File: src/rtl/play_rate_dsp.sv
// Playback-rate stage between the SRAM controller and the I2S transmitter.
// Each I2S request yields exactly one output sample. Fast speeds decimate by
// fetching N samples and keeping the last one. Slow speeds stretch the signal
// by zero-order hold or by linear interpolation through a serial divider.
module play_rate_dsp (
   input  logic        i_clk,
   input  logic        i_rst,
   input  logic [2:0]  i_state,
   input  logic [3:0]  i_play_speed,
   input  logic        i_slot_way,
   input  logic        i_I2S_request,
   output logic        o_request_data,
   input  logic        i_data_valid,
   input  logic [15:0] i_data,
   output logic [15:0] o_data,
   output logic        o_valid
);

   localparam logic [2:0] PLAY_PLAY  = 3'b010;
   localparam logic [2:0] PLAY_PAUSE = 3'b011;

   typedef enum logic [2:0] {
      ST_IDLE,
      ST_FETCH,
      ST_WAIT,
      ST_DIV,
      ST_OUT
   } fsm_t;

   fsm_t               fsm;

   // sample history, phase and latched speed
   logic signed [15:0] prev;
   logic signed [15:0] cur;
   logic [2:0]         k;
   logic [3:0]         spd;

   // sequencing and divider state
   logic [2:0]         fetch_left;
   logic               use_div;
   logic [20:0]        div_q;
   logic [3:0]         div_rem;
   logic [4:0]         div_cnt;
   logic               div_neg;

   // acceptance-time decode of the incoming speed code
   logic               acc_fast;
   logic               acc_slow;
   logic [3:0]         acc_div;
   logic [2:0]         acc_k;
   logic [3:0]         wgt_prev;

   // interpolation numerator
   logic signed [20:0] prev_x;
   logic signed [20:0] cur_x;
   logic signed [20:0] w_prev_x;
   logic signed [20:0] w_cur_x;
   logic signed [20:0] num;
   logic [20:0]        num_mag;

   // run-time decode of the latched speed code and divider step
   logic               spd_slow;
   logic [3:0]         spd_div;
   logic [2:0]         k_next;
   logic [4:0]         trial;
   logic               ge;
   logic [3:0]         rem_next;
   logic [15:0]        quot_lo;
   logic [15:0]        quot;

   // Decode the request-time speed, form the interpolation numerator and the
   // next divider step; all purely combinational.
   always_comb begin
      acc_fast = i_play_speed[3] && (i_play_speed[2:0] != 3'd0);
      acc_slow = !i_play_speed[3] && (i_play_speed[2:0] != 3'd0);
      acc_div  = {1'b0, i_play_speed[2:0]} + 4'd1;
      acc_k    = (i_play_speed != spd) ? 3'd0 : k;
      wgt_prev = acc_div - {1'b0, acc_k};

      prev_x   = {{5{prev[15]}}, prev};
      cur_x    = {{5{cur[15]}}, cur};
      w_prev_x = {17'd0, wgt_prev};
      w_cur_x  = {18'd0, acc_k};
      num      = (prev_x * w_prev_x) + (cur_x * w_cur_x);
      num_mag  = num[20] ? (~num + 21'd1) : num;

      spd_slow = !spd[3] && (spd[2:0] != 3'd0);
      spd_div  = {1'b0, spd[2:0]} + 4'd1;
      k_next   = (k == spd[2:0]) ? 3'd0 : (k + 3'd1);

      // restoring step: bring down the next dividend bit, subtract if it fits
      trial    = {div_rem, div_q[20]};
      ge       = (trial >= {1'b0, spd_div});
      rem_next = ge ? (trial[3:0] - spd_div) : trial[3:0];

      quot_lo  = div_q[15:0];
      quot     = div_neg ? (~quot_lo + 16'd1) : quot_lo;
   end

   // Request sequencer, history update and registered outputs.
   always_ff @(posedge i_clk or negedge i_rst) begin
      if (!i_rst) begin
         fsm            <= ST_IDLE;
         prev           <= '0;
         cur            <= '0;
         k              <= '0;
         spd            <= '0;
         fetch_left     <= '0;
         use_div        <= 1'b0;
         div_q          <= '0;
         div_rem        <= '0;
         div_cnt        <= '0;
         div_neg        <= 1'b0;
         o_data         <= '0;
         o_valid        <= 1'b0;
         o_request_data <= 1'b0;
      end else if (i_state != PLAY_PLAY) begin
         // any in-flight operation is dropped; pause keeps the history
         fsm            <= ST_IDLE;
         o_valid        <= 1'b0;
         o_request_data <= 1'b0;
         if (i_state != PLAY_PAUSE) begin
            prev <= '0;
            cur  <= '0;
            k    <= '0;
            spd  <= '0;
         end
      end else begin
         o_valid        <= 1'b0;
         o_request_data <= 1'b0;
         case (fsm)
            ST_IDLE: begin
               if (i_I2S_request) begin
                  spd <= i_play_speed;
                  k   <= acc_k;
                  if (acc_slow && (acc_k != 3'd0)) begin
                     if (i_slot_way) begin
                        use_div <= 1'b0;
                        fsm     <= ST_OUT;
                     end else begin
                        use_div <= 1'b1;
                        div_q   <= num_mag;
                        div_neg <= num[20];
                        div_rem <= '0;
                        div_cnt <= '0;
                        fsm     <= ST_DIV;
                     end
                  end else begin
                     fetch_left     <= acc_fast ? i_play_speed[2:0] : 3'd0;
                     o_request_data <= 1'b1;
                     fsm            <= ST_FETCH;
                  end
               end
            end
            ST_FETCH: begin
               fsm <= ST_WAIT;
            end
            ST_WAIT: begin
               if (i_data_valid) begin
                  prev <= cur;
                  cur  <= i_data;
                  if (fetch_left != 3'd0) begin
                     fetch_left     <= fetch_left - 3'd1;
                     o_request_data <= 1'b1;
                     fsm            <= ST_FETCH;
                  end else begin
                     o_valid <= 1'b1;
                     fsm     <= ST_IDLE;
                     if (spd_slow) begin
                        // slow k==0 emits the sample that just became prev
                        o_data <= cur;
                        k      <= k_next;
                     end else begin
                        o_data <= i_data;
                     end
                  end
               end
            end
            ST_DIV: begin
               // dividend shifts out the top while quotient bits shift in below
               div_q   <= {div_q[19:0], ge};
               div_rem <= rem_next;
               div_cnt <= div_cnt + 5'd1;
               if (div_cnt == 5'd20) begin
                  fsm <= ST_OUT;
               end
            end
            ST_OUT: begin
               o_valid <= 1'b1;
               o_data  <= use_div ? quot : prev;
               k       <= k_next;
               fsm     <= ST_IDLE;
            end
            default: begin
               fsm <= ST_IDLE;
            end
         endcase
      end
   end

endmodule

File: config.mk
export PLATFORM = asap7
export DESIGN_NAME = play_rate_dsp
export DESIGN_NICKNAME = d
export VERILOG_FILES = /design/src/rtl/play_rate_dsp.sv
export SDC_FILE = /design/constraint.sdc
export NUM_CORES = 1
export LEC_CHECK = 0
export ABC_AREA = 1
export BUFFER_PORTS_ARGS = -buffer_cell BUFx2_ASAP7_75t_R
export CAP_MARGIN = 5
export CORE_MARGIN = 2.5
export CORE_UTILIZATION = 55
export CORNER = WC
export CTS_BUF_LIST = BUFx4_ASAP7_75t_R BUFx8_ASAP7_75t_R
export CTS_CLUSTER_DIAMETER = 30
export DETAILED_ROUTE_END_ITERATION = 6
export PLACE_DENSITY_LB_ADDON = 0.15
export SLEW_MARGIN = 30
export SYNTH_ARGS = -nofsm -noshare
export SYNTH_HDL_FRONTEND = slang
export SYNTH_SLANG_ARGS = --single-unit
File: constraint.sdc
# times in ps, capacitances in fF
create_clock -name i_clk -period 2180 [get_ports i_clk]
set_clock_uncertainty 20 [all_clocks]
set_input_delay 0 -clock i_clk [delete_from_list [all_inputs] [get_ports i_clk]]
set_output_delay 0 -clock i_clk [all_outputs]
set_load 2 [all_outputs]
# ---- Word-level counts from Yosys, hierarchy flattened
# Cells that the tools add are included.
dict set report totals {
  wordCells 146
  inputBits 28
  output_inout_bits 18
  register_bits 95
}
dict set report op_classes {
  n_lt_le_gt_ge 1
  n_eq_ne 22
  mul 2
  mux 65
  addsub 10
  n_reduce_logical 28
  bitwise 4
}
# operator n
set op_table {}
lappend op_table {{$mux 16} 12}
lappend op_table {{$mux 21} 4}
lappend op_table {{$mux 3} 19}
lappend op_table {{$pmux 21 s2} 1}
lappend op_table {{$mux 4} 8}
lappend op_table {{$pmux 16 s2} 1}
lappend op_table {{$add 21x1->21 const B} 1}
lappend op_table {{$add 21x20->21} 1}
lappend op_table {{$mul 16x5->21} 1}
lappend op_table {{$not 21->21} 1}
lappend op_table {{$mul 16x4->20} 1}
lappend op_table {{$add 16x1->16 const B} 1}
lappend op_table {{$not 16->16} 1}
lappend op_table {{$mux 5} 3}
lappend op_table {{$ne 3x3->1 const B} 5}
lappend op_table {{$ne 2x2->1 const B} 7}
lappend op_table {{$reduce_bool 2->1} 7}
lappend op_table {{$pmux 3 s4} 1}
lappend op_table {{$reduce_and 6->1} 2}
lappend op_table {{$reduce_bool 3->1} 4}
lappend op_table {{$mux 1} 10}
lappend op_table {{$pmux 5 s2} 1}
lappend op_table {{$reduce_and 5->1} 2}
lappend op_table {{$pmux 3 s3} 1}
lappend op_table {{25 further kinds} 37}

# ---- Logic depth before layout (Yosys ltp)
# Gate-level depths: netlist (run 1).
dict set report depth {
  ltp_word 12
  mapped_depth 39
  mapped_depth_nobuf 37
}

# ---- Least setup slack after synthesis (run 1)
# Ideal clock, no wire load.
dict set report synth_path {
  path_type {flip-flop to flip-flop}
  from {register spd[1]}
  to {register div_q[18]}
  stages_incl_launch_ff 38
  setup_time_ps 36.2
  t_required_ps 2123.8
  path_slack_ps 565.7
  t_arrival_ps 1558.1
  path_buffers 3
  period_less_slack_ps 1614.3
  cell_sequence {DFFASRHQNx1 BUFx4f XNOR2x2 NOR2x1 NAND2x2 NOR2x1 INVx1 FAx1 INVx1 AND4x1 AO21x1 BUFx2 BUFx2 AND3x1 FAx1 INVx1 FAx1 INVx1 (+2 left out) INVx1 OA21x2 OA21x2 NOR2x1 NAND2x1 AOI21x1 AND2x2 INVx1 AOI21x1 XOR2x2 OR2x2 OR3x1 INVx1 NAND3x1 AOI21x1 AND2x2 OAI21x1 NAND2x1}
}
dict set report synth_between {
  elab_chain_cells 12
  word_cells_on_any_way 17
  cone_classes {add/sub: 3; mul: 2; eq/ne: 2; mux: 6; bitwise: 1; reduce/logical: 3}
}
# element line
set synth_rtl {}
lappend synth_rtl {{start, declared} 36} ;# logic [3:0] spd;
lappend synth_rtl {{start signal, assigned} 134} ;# spd <= i_play_speed;
lappend synth_rtl {{$ne 4x4->1 (*)} 77} ;# acc_k = (i_play_speed != spd) ? 3'd0 : k;
lappend synth_rtl {{$mux 3 (*)} 77}
lappend synth_rtl {{$sub 4x3->4} 78} ;# wgt_prev = acc_div - {1'b0, acc_k};
lappend synth_rtl {{$mul 16x5->21} 84} ;# num = (prev_x * w_prev_x) + (cur_x * w_cur_x);
lappend synth_rtl {{$add 21x20->21} 84}
lappend synth_rtl {{$not 21->21} 85} ;# num_mag = num[20] ? (~num + 21'd1) : num;
lappend synth_rtl {{$add 21x1->21} 85}
lappend synth_rtl {{$mux 21} 85}
lappend synth_rtl {{$mux 21} 137} ;# if (i_slot_way) begin
lappend synth_rtl {{$mux 21} 136} ;# if (acc_slow && (acc_k != 3'd0)) begin
lappend synth_rtl {{$mux 21} 133} ;# if (i_I2S_request) begin
lappend synth_rtl {{$pmux 21 s2} 131} ;# case (fsm)
lappend synth_rtl {{end signal, assigned} 142} ;# div_q <= num_mag;
lappend synth_rtl {{end signal, assigned} 181} ;# div_q <= {div_q[19:0], ge};
lappend synth_rtl {{end, declared} 41} ;# logic [20:0] div_q;
# Every way passes the cells marked *; elsewhere a longest branch is shown, timed or not. The select of a mux whose other input is x is not followed.
# A chain may end at the register's enable or synchronous reset.

# ---- Worst setup path in the final report (run 1)
dict set report layout_path {
  from {register spd[0]}
  to {register div_q[19]}
}
# The elaborated chain is that of the path after synthesis.

==> impl_metrics.env, run 1 <==
export IMPL_status="finished, final reports clean"
export IMPL_yosys_area_top_type="DFFASRHQNx1"
export IMPL_wire_per_inst_um=2.16
export IMPL_layout_drive_gt1_share=0.310
export IMPL_avgSynthCellArea_um2=0.121
export IMPL_die_h_um=21.8
export IMPL_firstDrtPassIters=4
export IMPL_hold_path_class="in -> reg"
export IMPL_num_vias=11500
export IMPL_drt_total_wl_um=3510
export IMPL_p_per_area_nw_per_um2=399
export IMPL_slew_headroom=0.357
export IMPL_area_growth_pct=12.1
export IMPL_slowest_delay_ps=145
export IMPL_diodes=0
export IMPL_worst_pin_slew_ps=206
export IMPL_mostFrequentLayoutCells="259 x INVx1, 162 x BUFx2, 116 x AO21x1, 95 x DFFASRHQNx1, 95 x TIEHIx1"
export IMPL_grt_pass1_vias=10400
export IMPL_synthArstFlopShare=1.00
export IMPL_gp_congestion=0.594
export IMPL_overflow=0
export IMPL_grt_usage=0.0897
export IMPL_critPathCaptureType="register"
export IMPL_rsz0062_at_grt="no"
export IMPL_yosysSeqAreaShare=0.233
export IMPL_h_tree_depth=3
export IMPL_crit_fanout=16
export IMPL_drt_iter0_drc=234
export IMPL_cts_tree="built"
export IMPL_via_per_inst=7.09
export IMPL_synth_top_cell_area_share=0.233
export IMPL_cpMaxStageDelayCell="DFFASRHQNx1"
export IMPL_hpwlAfterDp_um=2710
export IMPL_yosys_register_bits=95
export IMPL_syn_area_um2=155
export IMPL_worstPathRequired_ps=2234
export IMPL_clk_latency_ps=104
export IMPL_post_route_min_period_ps=1788
export IMPL_clk_pin_slew_ps=53
export IMPL_initial_core_util=0.562
export IMPL_final_common_cell="INVx1"
export IMPL_cts_root_buf="BUFx4"
export IMPL_ir_drop_v=0.000343
export IMPL_synth_distinct_cells=41
export IMPL_ys_warn_count=1
export IMPL_ant_nets=0
export IMPL_grt_pass1_wl_um=5580
export IMPL_maxCapViolCount=0
export IMPL_hold_violations=0
export IMPL_slew_viol_final=0
export IMPL_start_kind="register"
export IMPL_core_region_area_um2=275
export IMPL_max_freq_mhz=559
export IMPL_pin_count=46
export IMPL_synth_area_leaders="DFFASRHQNx1 23%, FAx1 11%, XOR2x2 7.4%"
export IMPL_drc=0
export IMPL_numCtsBuffers=9
export IMPL_postCtsHoldBufs=105
export IMPL_fin_tns_setup_ps=0
export IMPL_rows=61
export IMPL_crit_top_cell="INVx1"
export IMPL_die_width_um=21.8
export IMPL_die_area_um2=474
export IMPL_finalCritPeriodShare=0.820
export IMPL_setup_viol=0
export IMPL_clkSinkCount=95
export IMPL_syn_inst=1274
export IMPL_final_nets=1609
export IMPL_cts_setup_buffers=0
export IMPL_synth_ff_type="DFFASRHQNx1"
export IMPL_grt_max_degree=55
export IMPL_clockBufferDepth=2
export IMPL_critPathKind="reg -> reg"
export IMPL_critPathArrivalTime_ps=1841
export IMPL_port_buffer_count=45
export IMPL_hold_worst_slack_ps=6.58
export IMPL_leakage_nw=2200
==> through the flow <==
step                total power [mW]  cell area (um2)  worst slack [ps]  std cells   util
floorplan                     0.0389              159               566       1368      -
global placement              0.0418              162               450       1496  0.591
detailed placement            0.0419              163               408       1500  0.593
CTS                           0.0692              173               396       1621  0.629
global route                  0.0714              173               310       1626  0.630
finish                        0.0691              173               392       1626  0.630
==> critical path, delay by kind of cell (launching register included) <==
family | cells | cell delay (ps)
flops | 1 | 145
simple gates | 10 | 355
xor+xnor | 3 | 188
compound gates | 10 | 397
fa+ha+maj | 5 | 354
buf+inv | 6 | 283
==> where the power goes <==
group	switching, mW	leakage (nW)	internal, mW	total [mW]
registers	0.00107	205	0.0273	0.0285
clock network	0.0169	31.4	0.00890	0.0258
logic	0.00739	1960	0.00543	0.0148
total	0.0253	2200	0.0416	0.0691
==> worst paths after layout <==
check | start | to | slack (ps) | cells after the start
worst max-delay path | spd[0] | div_q[19] | 392 | 34
worst min-delay path | i_play_speed[0] | spd[0] | 7 | 5
worst max register to register | spd[0] | div_q[19] | 392 | 34
worst min register to register | div_rem[3] | div_rem[3] | 61 | 1
max in group asynchronous | i_rst | prev[8] | 2045 | 7
min in group asynchronous | i_rst | div_rem[2] | 22 | 7
==> synth_stat cells (all sizes together), types with 2 or more instances <==
master,instances
AND2,89
AND3,48
AND4,2
AO21,117
AO22,45
AO32,8
AOI21,34
AOI22,17
BUF,51
DFFASRHQN,95
FA,82
INV,261
MAJ,3
NAND2,79
NAND3,9
NOR2,96
NOR3,4
OA21,47
OA211,3
OA22,3
OAI21,42
OAI22,6
OR2,5
OR3,15
XNOR2,35
XOR2,73
==> registers in the layout, summed over array words and instances, names as in the netlist <==
register and count:
div_q 21, prev 16, div_cnt 5, use_div 1, div_rem 4, k 3
o_request_data 1, fetch_left 3, o_data 16, cur 16, spd 4, o_valid 1
fsm 3, div_neg 1
==> final cells by class <==
cell class                      instances  area, um2
Clock inverter                          6      0.933
Timing Repair Buffer                  171       12.9
Tap cell                              122       3.56
Tie cell                               95       4.16
Inverter                              261       11.5
Sequential cell                        95       36.0
Fill cell                            1521        102
Clock buffer                           10       1.09
Multi-Input combinational cell        866        103
==> metal layers <==
metal / share of wire / wire [um] / up-vias / GRT usage
M1: - / - / 4197 / -
M2: 0.38 / 1320 / 6552 / 0.220
M3: 0.49 / 1710 / 734 / 0.178
M4: 0.12 / 428 / 52 / 0.0246
M5: 0.013 / 47 / 0 / 0.0127
M6: 0 / 0 / 0 / 0
M7: 0 / 0 / - / 0
==> kinds of logic after synthesis <==
family | share of synthesized area
simple gates | 0.215
compound gates | 0.228
flops | 0.233
buf+inv | 0.0999
xor+xnor | 0.112
fa+ha+maj | 0.111
other cells | 0.000283
No activity file was read; power rests on OpenSTA's default activity.
==> run 2, diff against run 1 <==
clock period = 1772 ps   (was 2180 ps; I/O delays follow)
==> impl_metrics.env, run 2 (synthesis gave the netlist of run 1 again) <==
export IMPL_status="finished, final reports clean"
export IMPL_worstPathRequired_ps=1824
export IMPL_clkSinkCount=95
export IMPL_cts_root_buf="BUFx4"
export IMPL_critPathArrivalTime_ps=1737
export IMPL_nFillCells=1584
export IMPL_start_kind="register"
export IMPL_rsz0062_at_grt="no"
export IMPL_post_route_min_period_ps=1685
export IMPL_slew_viol_final=0
export IMPL_ir_drop_v=0.000374
export IMPL_die_area_um2=474
export IMPL_clk_latency_ps=104
export IMPL_port_buffer_count=45
export IMPL_seq_area_um2=36.0
export IMPL_hold_violations=0
export IMPL_gp_congestion=0.574
export IMPL_clockBufferDepth=2
export IMPL_hold_path_class="in -> reg"
export IMPL_grt_usage=0.0894
export IMPL_num_vias=11400
export IMPL_layout_drive_gt1_share=0.314
export IMPL_startpoint="spd[0]"
export IMPL_initial_core_util=0.562
export IMPL_hold_worst_slack_ps=6.68
export IMPL_leakage_nw=2210
export IMPL_diodes=0
export IMPL_cts_tree="built"
export IMPL_hp_start="i_state[2]"
export IMPL_numCtsBuffers=9
export IMPL_cpMaxStageDelayCell="DFFASRHQNx1"
export IMPL_worst_pin_slew_ps=210
export IMPL_critPathKind="reg -> reg"
export IMPL_drt_iter0_drc=253
export IMPL_wire_per_inst_um=2.15
export IMPL_h_tree_depth=3
export IMPL_largest_reg_flops=21
export IMPL_slew_headroom=0.343
export IMPL_overflow=0
export IMPL_via_per_inst=6.98
export IMPL_hpwlAfterDp_um=2790
export IMPL_die_h_um=21.8
export IMPL_maxCapViolCount=0
export IMPL_setup_viol=0
export IMPL_largest_register="div_q"
export IMPL_fin_tns_setup_ps=0
export IMPL_drc=0
export IMPL_grt_max_degree=49
export IMPL_die_width_um=21.8
export IMPL_firstDrtPassIters=4
export IMPL_grt_pass1_vias=10500
export IMPL_slowest_delay_ps=137
export IMPL_core_region_area_um2=275
export IMPL_clk_pin_slew_ps=56
export IMPL_rows=61
export IMPL_ant_nets=0
export IMPL_final_nets=1617
export IMPL_p_per_area_nw_per_um2=477
export IMPL_final_common_cell="INVx1"
export IMPL_max_freq_mhz=594
export IMPL_drt_total_wl_um=3520
export IMPL_r2r_start="spd[0]"
export IMPL_multi_input_area_um2=103
export IMPL_grt_pass1_wl_um=5530
export IMPL_mostFrequentLayoutCells="258 x INVx1, 169 x BUFx2, 116 x AO21x1, 95 x DFFASRHQNx1, 95 x TIEHIx1"
export IMPL_finalCritPeriodShare=0.951
export IMPL_critPathCaptureType="register"
export IMPL_pin_count=46
export IMPL_crit_fanout=17
export IMPL_area_growth_pct=12.5
-- run 2: cell count changes in the layout (fill, tap and decap cells not counted), sizes merged --
cell and change:
CKINVDC +1, BUF +7
-- run 2: critical path: cells and delay by family, from the launching register on --
family / cells / cell delay, ps
fa+ha+maj: 5 / 357
simple gates: 10 / 323
flops: 1 / 137
xor+xnor: 3 / 170
buf+inv: 6 / 240
compound gates: 10 / 397
-- run 2: final timing paths --
path	cells after the start	end	slack [ps]
max	34	div_q[19]	87
min reg2reg	1	div_rem[3]	61
max reg2reg	34	div_q[19]	87
max in group asynchronous	7	prev[10]	1626
min in group asynchronous	7	div_rem[2]	17
min	6	fsm[0]	7
-- run 2: layout make-up --
class,instances,share of cell area
Multi-Input combinational cell,866,0.593
Sequential cell,95,0.207
Timing Repair Buffer,179,0.0780
Inverter,261,0.0660
Tie cell,95,0.0239
Tap cell,122,0.0205
Clock inverter,7,0.00687
Clock buffer,9,0.00528
-- run 2: metal layers --
metal,vias to the layer above,wire [um],GRT usage
M1,4215,-,-
M2,6477,1300,0.212
M3,655,1760,0.182
M4,56,414,0.0266
M5,0,53,0.0124
M6,0,0,0
M7,-,0,0
-- run 2: where the power goes --
group          switching (mW)  total (mW)  internal [mW]
sequential            0.00129      0.0350         0.0335
combinational         0.00908      0.0178        0.00675
clock                  0.0204      0.0300        0.00959
-- run 2: per-stage QoR --
stage	instances	utilization	setup WS [ps]	area [um2]	power, mW
3_5_place_dp	1507	0.595	50.9	164	0.0511
4_1_cts	1628	0.631	39.1	173	0.0830
2_1_floorplan	1368	-	158	159	0.0474
5_1_grt	1634	0.633	4.48	174	0.0857
6_report	1634	0.633	87.2	174	0.0829
3_3_place_gp	1500	0.592	91.6	163	0.0509
-- run 2: repair_timing --
item / CTS / global route
endpoints found under the setup margin: 0 / 7
setup buffers: 0 / 5
hold buffers: 105 / 1
endpoints found under the hold margin: 96 / 2
